$ cat config.mk
export PLATFORM = asap7
export DESIGN_NAME = sqrt_arbiter
export DESIGN_NICKNAME = d
export VERILOG_FILES = /design/src/rtl/sqrt_arbiter.sv
export SDC_FILE = /design/constraint.sdc
export NUM_CORES = 1
export LEC_CHECK = 0
export BUFFER_PORTS_ARGS = -buffer_cell BUFx4_ASAP7_75t_R
export CAP_MARGIN = 25
export CORE_AREA = 1 1 12.9 13.1
export CORNER = BC
export DETAILED_ROUTE_END_ITERATION = 12
export DIE_AREA = 0 0 13.9 14.1
export PLACE_DENSITY = 0.78
export SETUP_SLACK_MARGIN = 5.0
export SYNTH_ARGS = -nofsm -noshare
export SYNTH_HDL_FRONTEND = slang
export SYNTH_SLANG_ARGS = --single-unit
$ cat constraint.sdc
# times in ps, capacitances in fF
create_clock -name clk -period 230 [get_ports clk]
set_input_delay 11.5 -clock clk [delete_from_list [all_inputs] [get_ports clk]]
set_output_delay 11.5 -clock clk [all_outputs]
set_load 0.5 [all_outputs]
$ cat src/rtl/sqrt_arbiter.sv
// sqrt_arbiter: round-robin arbiter that time-shares one pipelined square-root
// core among N_REQ requesters. Operands and results are Q16.16 unsigned.
//
// Handshakes (valid/ready): a request transfers on a rising clk edge where
// req_valid[i] and req_ready[i] are both 1; the requester holds req_valid and
// req_data stable until then. A response transfers on a rising clk edge where
// rsp_valid and rsp_ready are both 1; rsp_data/rsp_id hold until then.
// req_ready is a combinational one-hot grant driven only while idle.
//
// Latency: the operand register changes on the accept edge. The core needs
// SQRT_LAT clocks to present its result, so the result is captured SQRT_LAT+1
// edges after acceptance. cnt counts the edges spent in WAIT.
module sqrt_arbiter #(
  parameter int N_REQ    = 4,
  parameter int DW       = 32,
  parameter int SQRT_LAT = 16,
  localparam int IW      = (N_REQ > 1) ? $clog2(N_REQ) : 1
) (
  input  logic                clk,
  input  logic                rst_n,
  input  logic [N_REQ-1:0]    req_valid,
  input  logic [N_REQ*DW-1:0] req_data,
  output logic [N_REQ-1:0]    req_ready,
  output logic                rsp_valid,
  output logic [IW-1:0]       rsp_id,
  output logic [DW-1:0]       rsp_data,
  input  logic                rsp_ready,
  output logic [DW-1:0]       sq_operand,
  input  logic [DW-1:0]       sq_result,
  output logic                busy,
  output logic [1:0]          state_dbg
);

  typedef enum logic [1:0] {
    ST_IDLE = 2'd0,
    ST_WAIT = 2'd1,
    ST_RESP = 2'd2
  } state_t;

  localparam int CW = $clog2(SQRT_LAT + 1);
  localparam logic [CW-1:0] CNT_LAST = CW'(SQRT_LAT);

  state_t          state;
  state_t          state_nxt;
  logic [IW-1:0]   ptr;
  logic [CW-1:0]   cnt;
  logic            gnt_found;
  logic [IW-1:0]   gnt_idx;
  logic [IW:0]     scan_sum;
  logic [IW-1:0]   ptr_nxt;
  logic            accept;

  // Round-robin search: first valid requester at or after ptr, wrapping.
  always_comb begin
    gnt_found = 1'b0;
    gnt_idx   = '0;
    scan_sum  = '0;
    for (int k = 0; k < N_REQ; k++) begin
      scan_sum = {1'b0, ptr} + (IW + 1)'(k);
      if (scan_sum >= (IW + 1)'(N_REQ)) begin
        scan_sum = scan_sum - (IW + 1)'(N_REQ);
      end
      if (!gnt_found && req_valid[scan_sum[IW-1:0]]) begin
        gnt_found = 1'b1;
        gnt_idx   = scan_sum[IW-1:0];
      end
    end
  end

  // Pointer moves to the requester just after the winner.
  always_comb begin
    ptr_nxt = (gnt_idx == IW'(N_REQ - 1)) ? '0 : gnt_idx + IW'(1);
    accept  = (state == ST_IDLE) && gnt_found;
  end

  // State register.
  always_ff @(posedge clk or negedge rst_n) begin
    if (!rst_n) begin
      state <= ST_IDLE;
    end else begin
      state <= state_nxt;
    end
  end

  // Next-state logic.
  always_comb begin
    state_nxt = state;
    case (state)
      ST_IDLE: if (gnt_found) state_nxt = ST_WAIT;
      ST_WAIT: if (cnt == CNT_LAST) state_nxt = ST_RESP;
      ST_RESP: if (rsp_ready) state_nxt = ST_IDLE;
      default: state_nxt = ST_IDLE;
    endcase
  end

  // Outputs decoded from state; grant is gated by rst_n so it is 0 in reset.
  always_comb begin
    req_ready = '0;
    if (rst_n && accept) begin
      req_ready[gnt_idx] = 1'b1;
    end
    busy      = (state != ST_IDLE);
    rsp_valid = (state == ST_RESP);
    state_dbg = state;
  end

  // Datapath: operand/id capture on accept, cycle count and result capture in WAIT.
  always_ff @(posedge clk or negedge rst_n) begin
    if (!rst_n) begin
      ptr        <= '0;
      cnt        <= '0;
      sq_operand <= '0;
      rsp_data   <= '0;
      rsp_id     <= '0;
    end else begin
      if (accept) begin
        sq_operand <= req_data[gnt_idx*DW +: DW];
        rsp_id     <= gnt_idx;
        cnt        <= '0;
        ptr        <= ptr_nxt;
      end else if (state == ST_WAIT) begin
        if (cnt == CNT_LAST) begin
          rsp_data <= sq_result;
        end else begin
          cnt <= cnt + CW'(1);
        end
      end
    end
  end

endmodule

Yosys cells after proc, flatten, opt, wreduce, memory -nomap -nowiden
Cells that the tools add are included.
Widths: inputs -> output; s select.
Storage, ports and cells
  logic and storage cells: 81
  output and inout port bits: 74
  input bits: 167
  register bits: 75
Operators by class
  bitwise operators: 1
  multiplexer cells: 31
  $add $sub $neg: 9
  shifts and indexed selects: 1
  order comparisons: 10
  reductions and logical operators: 15
  equality and inequality tests: 8
Operators by type and width (number)
  $shiftx 128x8->32: 1
  $mux 2: 12
  $lt 2x3->1 const B: 5
  $mux 5: 3
  $ge 3x3->1 const B: 3
  $mux 1: 9
  $bmux 1 s2: 4
  $sub 2x1->2 const B: 4
  $add 2x2->3 const B: 2
  $logic_and 1x1->1: 6
  $ne 2x2->1 const B: 3
  $pmux 2 s3: 1
  $reduce_and 3->1: 2
  $add 5x1->5 const B: 1
  $eq 5x5->1 const B: 1
  $eq 2x2->1 const B: 2
  $mux 4: 1
  $reduce_bool 2->1: 2
  $add 2x1->3 const B: 1
  $ge 2x3->1 const B: 1
  $logic_not 1->1: 3
  $add 2x1->2 const B: 1
  $demux 1 s2: 1
  $eq 2x1->1 const B: 1
  5 further kinds: 5

Depth between registers and ports, before layout
Gate-level depths: netlist of run 1.
  depth after elaboration: 19
  gate-level depth with buffers: 7

Worst setup path after synthesis of run 1
No wires, ideal clock.
  kind: register -> register
  start point: register state[1] (netlist: state_dbg[1])
  end point: register cnt[3]
  cell stages (with the launch flop): 6
  data required time: 215.4 ps
  clock period less this slack: 181.6 ps
  path buffers: 0
  data arrival time: 166.9 ps
  path slack: 48.4 ps
  cells stage by stage: DFFASRHQNx1 > INVx1 > OR3x1 > OR3x1 > XOR2x2 > AND2x2
Between the ends
  word-level cells in the longest chain between the ends: 4
  elaborated cells on any way between the ends: 7
RTL lines
  from (decl): line 43  | state_t state;
  from (signal assigned): line 81  | state <= state_nxt;
  $logic_not 2->1: line 73  | accept = (state == ST_IDLE) && gnt_found;
  $logic_and 1x1->1: line 73
  $ne 2x2->1 (no line) / $reduce_bool 2->1 (equally long branches)
  $reduce_and 2->1 (no line)
  to (signal assigned): line 125  | cnt <= cnt + CW'(1);
  to (decl): line 46  | logic [CW-1:0] cnt;
Parallel ways exist; a longest one is shown, timed or not.
A chain may end at the register's enable or synchronous reset.

Final worst setup path of run 1
  start point: register ptr[0]
  end point: output port req_ready[1]
Between the ends
  word-level cells in the longest chain between the ends: 19
  elaborated cells on any way between the ends: 45
RTL lines
  from (decl): line 45  | logic [IW-1:0] ptr;
  from (signal assigned): line 120  | ptr <= ptr_nxt;
  parallel branches: the longest is 18 deep, another holds $add 2x1->3
  $mux 4 (*): line 99  | if (rst_n && accept) begin
  to (decl): line 23  | output logic [N_REQ-1:0] req_ready,
Mark *: on every way between the ends. The select of a mux whose other input is x is not followed.

==> results.sh, run 1 <==
export IMPL_max_slew_margin_pct=53.57
export IMPL_max_cap_violations=0
export IMPL_grt_use_m3_pct=29.82
export IMPL_preCtsSetupSlack_ps=15.83
export IMPL_syn_avg_cell_area_um2=0.1405
export IMPL_clk_path_buf_depth=2
export IMPL_synth_seq_cells=75
export IMPL_synthDistinctLibCells=30
export IMPL_dpl_cell_area_um2=96.18
export IMPL_dieArea_um2=196.0
export IMPL_final_area_um2=108.1
export IMPL_cts_tree="done"
export IMPL_antenna_left=0
export IMPL_path_cells="BUFx3, BUFx3, INVx1, OA21x2, AND3x1, BUFx4"
export IMPL_yosysTopAreaCell="DFFASRHQNx1"
export IMPL_power_density_nw_per_um2=30130
export IMPL_required_ps=219
export IMPL_max_freq_mhz=4578
export IMPL_layout_area_overhead_vs_synth_pct=59.30
export IMPL_grt_pass1_vias=6773
export IMPL_min_period_over_period_pct=94.96
export IMPL_synthTopCellsByArea="DFFASRHQNx1, OA211x2, AO221x1"
export IMPL_hpwl_um=1560
export IMPL_status="complete, no violations"
export IMPL_drt_pass1_iter_count=4
export IMPL_synth_top_cell_area_share_pct=41.88
export IMPL_gr_usage_all_layers_pct=14.25
export IMPL_clock_latency_ps=48
export IMPL_diodes=0
export IMPL_vias_per_cell=7.112
export IMPL_synthCells=483
export IMPL_drive_above_1_share_pct=61.50
export IMPL_cts_buffers=9
export IMPL_netlist_area_um2=67.88
export IMPL_gr_max_usage_layer="M3"
export IMPL_setup_slack_ps=11.59
export IMPL_path_clk_slew_ps=18
export IMPL_yosysSeqAreaShare_pct=41.88
export IMPL_htree_levels=3
export IMPL_start_util_pct=48.32
export IMPL_crit_type="reg2out"
export IMPL_crit_path_top_delay_cell="DFFASRHQNx1"
export IMPL_end_kind="primary output"
export IMPL_place_congestion=0.5857
export IMPL_fin_crit_ps=218.4
export IMPL_setup_viol=0
export IMPL_crit_top_cell="BUFx3"
export IMPL_final_cell_mix="BUFx4, BUFx2, INVx1"
export IMPL_rows=44
export IMPL_ys_dominant_reg_cell="DFFASRHQNx1"
export IMPL_io_buffers=240
export IMPL_tightestPinTransition_ps=148.6
export IMPL_grt_max_degree=41
export IMPL_ir_drop_mv=8.385
export IMPL_wl_per_cell_um=2.275
export IMPL_dpl_cell_count=859
export IMPL_cp_start_kind="register"
export IMPL_power_leakage_nw=58.98
export IMPL_worst_path_max_fanout=12
export IMPL_core_area_um2=140.5
export IMPL_wl_um=2298
export IMPL_path_delay_family="buffers and inverters"
export IMPL_slowest_delay_ps=45
export IMPL_drc_errors=0
export IMPL_fin_tns_setup_ps=0
export IMPL_clock_sinks=75
export IMPL_worst_hold_path_type="in2reg"
export IMPL_vias=7183
export IMPL_cp_arrival_ps=207
export IMPL_path_buf_inv=4
export IMPL_final_max_slew_violation_count=0
export IMPL_dieHeight_um=14.10
export IMPL_final_common_cell="BUFx4"
export IMPL_power_mw=3.258
export IMPL_finalHoldViolations=0
export IMPL_initialDrtViolationCount=237
export IMPL_final_cells=1010
export IMPL_finalClockSkew_ps=3.256
export IMPL_die_w_um=13.90
export IMPL_grt_pass1_wl_um=3492
export IMPL_ios=241
export IMPL_async_flop_share_pct=100.0
export IMPL_final_net_count=1084
export IMPL_cts_root_buf="BUFx4"
export IMPL_grt_ovfl_total=0
export IMPL_yosys_warnings=1
export IMPL_rsz0062_at_grt="false"
export IMPL_use_m4_pct=4.067
export IMPL_m2_usage_pct=28.92
==> cell usage after synthesis (6+ instances only) <==
library cell,number
INVx1,76
BUFx2,30
DFFASRHQNx1,75
BUFx3,7
OA22x2,32
AO21x1,40
OA211x2,71
NOR2x1,33
AND3x1,9
AO221x1,32
BUFx6f,6
OA21x2,38
==> worst reg2reg max path, stage by stage, from the launching register on <==
cell and delay, ps:
DFFASRHQNx1 41, BUFx3 22, OAI21x1 13, AO221x2 51, OA211x2 48, OA21x2 17
OA22x2 18
==> path summary, 6_finish.rpt <==
path,from,endpoint,slack (ps),cells after the start
worst max-delay path,ptr[0],req_ready[1],12,6
worst max register to register,ptr[1],sq_operand[7],15,6
worst min register to register,rsp_id[0],rsp_id[0],48,2
min in group asynchronous,rst_n,rsp_data[9],8,4
worst min-delay path,req_data[70],sq_operand[6],2,3
max in group asynchronous,rst_n,sq_operand[3],165,4
==> stage by stage <==
stage | hold slack, ps | util [%]
after floorplan | -5.404 | -
after global placement | 25.28 | 68.46
after global routing | 0.1183 | 76.97
after detailed placement | 26.00 | 68.46
after CTS | 0.02237 | 76.65
final | 1.951 | 76.97
==> layer usage <==
layer | vias to the layer above | wire length [um] | share of wire, %
M5 | 0 | 202 | 8.8
M2 | 3748 | 662 | 29
M3 | 699 | 1116 | 49
M4 | 195 | 317 | 14
M6 | 0 | 0 | 0
M7 | - | 0 | 0
M1 | 2541 | - | -
==> cells by family (layout without fill, tap and decap cells) <==
logic type | Yosys count | count (layout) | share of synthesized area (%)
AOI/OAI and AO/OA | 222 | 224 | 38.42
xor gates and xnor gates | 2 | 2 | 0.4725
other | 1 | 75 | 0.06443
DFF | 75 | 75 | 41.88
buffers and inverters | 123 | 486 | 10.95
and+or+nand+nor | 60 | 60 | 8.204
==> flip-flops by register name, indices dropped and copies added (netlist names) <==
register and count:
sq_operand 32, state_dbg 2, rsp_id 2, cnt 5, ptr 2, rsp_data 32
==> area by class of cell <==
type                    instances  area, um^2
well taps                      88       2.566
flip-flops and latches         75       28.43
multi-input cells             286       32.24
clock buffers                  12       1.560
inverters                      78       3.528
fillers                       644       32.35
clock inverters                 4      0.3645
repair buffers                392       36.17
tie cells                      75       3.281
==> power breakdown <==
part	switching, mW	leakage (nW)	internal (mW)
sequential	0.125	8.58	0.807
combinational	0.776	48.8	1.18
clock	0.191	1.57	0.183
==> timing repair <==
item	in CTS	in global routing
setup buffers	5	1
pin swaps	2	2
setup endpoints to repair	3	2
resized for setup	1	0
gates cloned	2	0
hold buffers	122	5
endpoints found under the hold margin	102	5
Power figures use the tool's default switching activity.
==> run 2, diff against run 1 <==
Settings changed: CELL_PAD_IN_SITES_DETAIL_PLACEMENT from default to 1, CELL_PAD_IN_SITES_GLOBAL_PLACEMENT from default to 1, CORE_AREA 1 1 12.9 13.1 to 1 1 14.5 14.7, CTS_BUF_LIST from default to BUFx2_ASAP7_75t_R, DIE_AREA 0 0 13.9 14.1 to 0 0 15.5 15.7, PLACE_DENSITY 0.78 to 0.8.
==> results.sh, run 2 (synthesis gave the netlist of run 1 again) <==
export IMPL_grt_max_degree=41
export IMPL_finalHoldViolations=0
export IMPL_multi_input_area_um2=32.35
export IMPL_worst_hold_path_type="in2async"
export IMPL_end_kind="register"
export IMPL_clk_path_buf_depth=2
export IMPL_antenna_left=0
export IMPL_p_sw_mw=1.178
export IMPL_htree_levels=3
export IMPL_status="complete, no violations"
export IMPL_gr_usage_all_layers_pct=13.78
export IMPL_p_seq_share_pct=28.0
export IMPL_vias=7507
export IMPL_rsz0062_at_grt="true"
export IMPL_ir_drop_mv=6.601
export IMPL_tightestPinTransition_ps=143.3
export IMPL_cp_arrival_ps=269
export IMPL_power_internal_mw=2.168
export IMPL_io_buffers=240
export IMPL_vias_per_cell=7.062
export IMPL_grt_pass1_wl_um=4153
export IMPL_m2_usage_pct=26.35
export IMPL_grt_use_m3_pct=29.91
export IMPL_required_ps=275
export IMPL_hpwl_um=1766
export IMPL_start_util_pct=37.40
export IMPL_drc_errors=0
export IMPL_preCtsSetupSlack_ps=12.00
export IMPL_dpl_cell_area_um2=96.91
export IMPL_wl_per_cell_um=2.647
export IMPL_fin_crit_ps=223.1
export IMPL_path_clk_slew_ps=30
export IMPL_clock_latency_ps=50
export IMPL_cp_start_kind="register"
export IMPL_max_slew_margin_pct=55.21
export IMPL_power_leakage_nw=61.28
export IMPL_setup_slack_ps=6.862
export IMPL_switching_share_pct=35.21
export IMPL_finalClockSkew_ps=5.219
export IMPL_max_freq_mhz=4482
export IMPL_final_net_count=1125
export IMPL_die_w_um=15.50
export IMPL_register_area_um2=28.43
export IMPL_final_cell_mix="BUFx4, BUFx2, INVx1"
export IMPL_drt_pass1_iter_count=4
export IMPL_clkPwrFrac_pct=8.0
export IMPL_layout_area_overhead_vs_synth_pct=63.72
export IMPL_final_cells=1063
export IMPL_cts_buffers=9
export IMPL_worst_path_max_fanout=32
export IMPL_power_mw=3.346
export IMPL_dieArea_um2=243.4
export IMPL_rows=50
export IMPL_crit_type="reg2reg"
export IMPL_diodes=0
export IMPL_setup_viol=0
export IMPL_utilization_pct=61.23
export IMPL_top_regs="rsp_data: 32 flops, sq_operand: 32 flops, cnt: 5 flops"
export IMPL_dieHeight_um=15.70
export IMPL_grt_pass1_vias=7377
export IMPL_cts_tree="done"
export IMPL_gr_max_usage_layer="M3"
export IMPL_final_common_cell="BUFx4"
export IMPL_core_area_um2=181.5
export IMPL_pwr_share_comb_pct=64.0
export IMPL_min_period_over_period_pct=97.02
export IMPL_final_max_slew_violation_count=0
export IMPL_max_cap_violations=0
export IMPL_power_density_nw_per_um2=30110
export IMPL_place_congestion=0.5659
export IMPL_grt_ovfl_total=0
export IMPL_wl_um=2814
export IMPL_timing_hold_ws_ps=6.337
export IMPL_ios=241
export IMPL_cts_root_buf="BUFx2"
export IMPL_nFillCells=1419
export IMPL_final_area_um2=111.1
export IMPL_drive_above_1_share_pct=63.24
export IMPL_fin_tns_setup_ps=0
export IMPL_use_m4_pct=3.736
export IMPL_dpl_cell_count=874
export IMPL_initialDrtViolationCount=282
export IMPL_clock_sinks=75
## run 2: changes by cell type in the layout (fill, tap and decap cells not counted), sizes merged
cell | before | now
BUF | 404 | 442
INV | 82 | 85
## run 2: power by group through the flow
stage / registers (mW) / logic [mW] / clock network (mW)
final: 0.937 / 2.14 / 0.266
after global routing: 0.949 / 2.22 / 0.283
after CTS: 0.932 / 2.10 / 0.268
after detailed placement: 0.951 / 1.84 / 0
after global placement: 0.946 / 1.82 / 0
after floorplan: 0.934 / 1.24 / 0
## run 2: repair_timing
action,in CTS,in global routing
endpoints found under the hold margin,100,1
setup endpoints to repair,4,8
cloned,2,0
pin swaps,5,5
resized for setup,4,3
setup buffers,3,3
hold buffers,164,1
## run 2: cell type report
cell class,instances,share of cell area (%)
clock buffer,9,0.5903
clock inverter,7,0.4854
inverter,78,3.175
multi-input combinational,286,29.11
sequential,75,25.58
tap,100,2.624
tie,75,2.952
timing repair buffer,433,35.48
## run 2: worst paths after layout
kind | start | endpoint | slack, ps | cells after the start
worst min register to register | rsp_id[0] | rsp_id[0] | 49 | 2
worst min-delay path | rst_n | sq_operand[2] | 6 | 3
max in group asynchronous | rst_n | state_dbg[0] | 180 | 3
worst max-delay path | ptr[1] | sq_operand[17] | 7 | 6
worst max register to register | ptr[1] | sq_operand[17] | 7 | 6
min in group clk | req_data[33] | sq_operand[1] | 9 | 4
## run 2: per-layer routing
metal / wire, um / part of all wire (%) / up-vias
M7: 0 / 0 / -
M6: 0 / 0 / 0
M5: 241 / 8.6 / 0
M4: 287 / 10 / 209
M3: 1433 / 51 / 638
M2: 852 / 30 / 4037
M1: - / - / 2623
## run 2: worst max-delay path, stage by stage (launching register included)
cell         delay, ps
DFFASRHQNx1         46
BUFx6f              18
OAI21x1              9
AO221x2             48
OA211x2             47
OA21x2              18
OA22x2              18
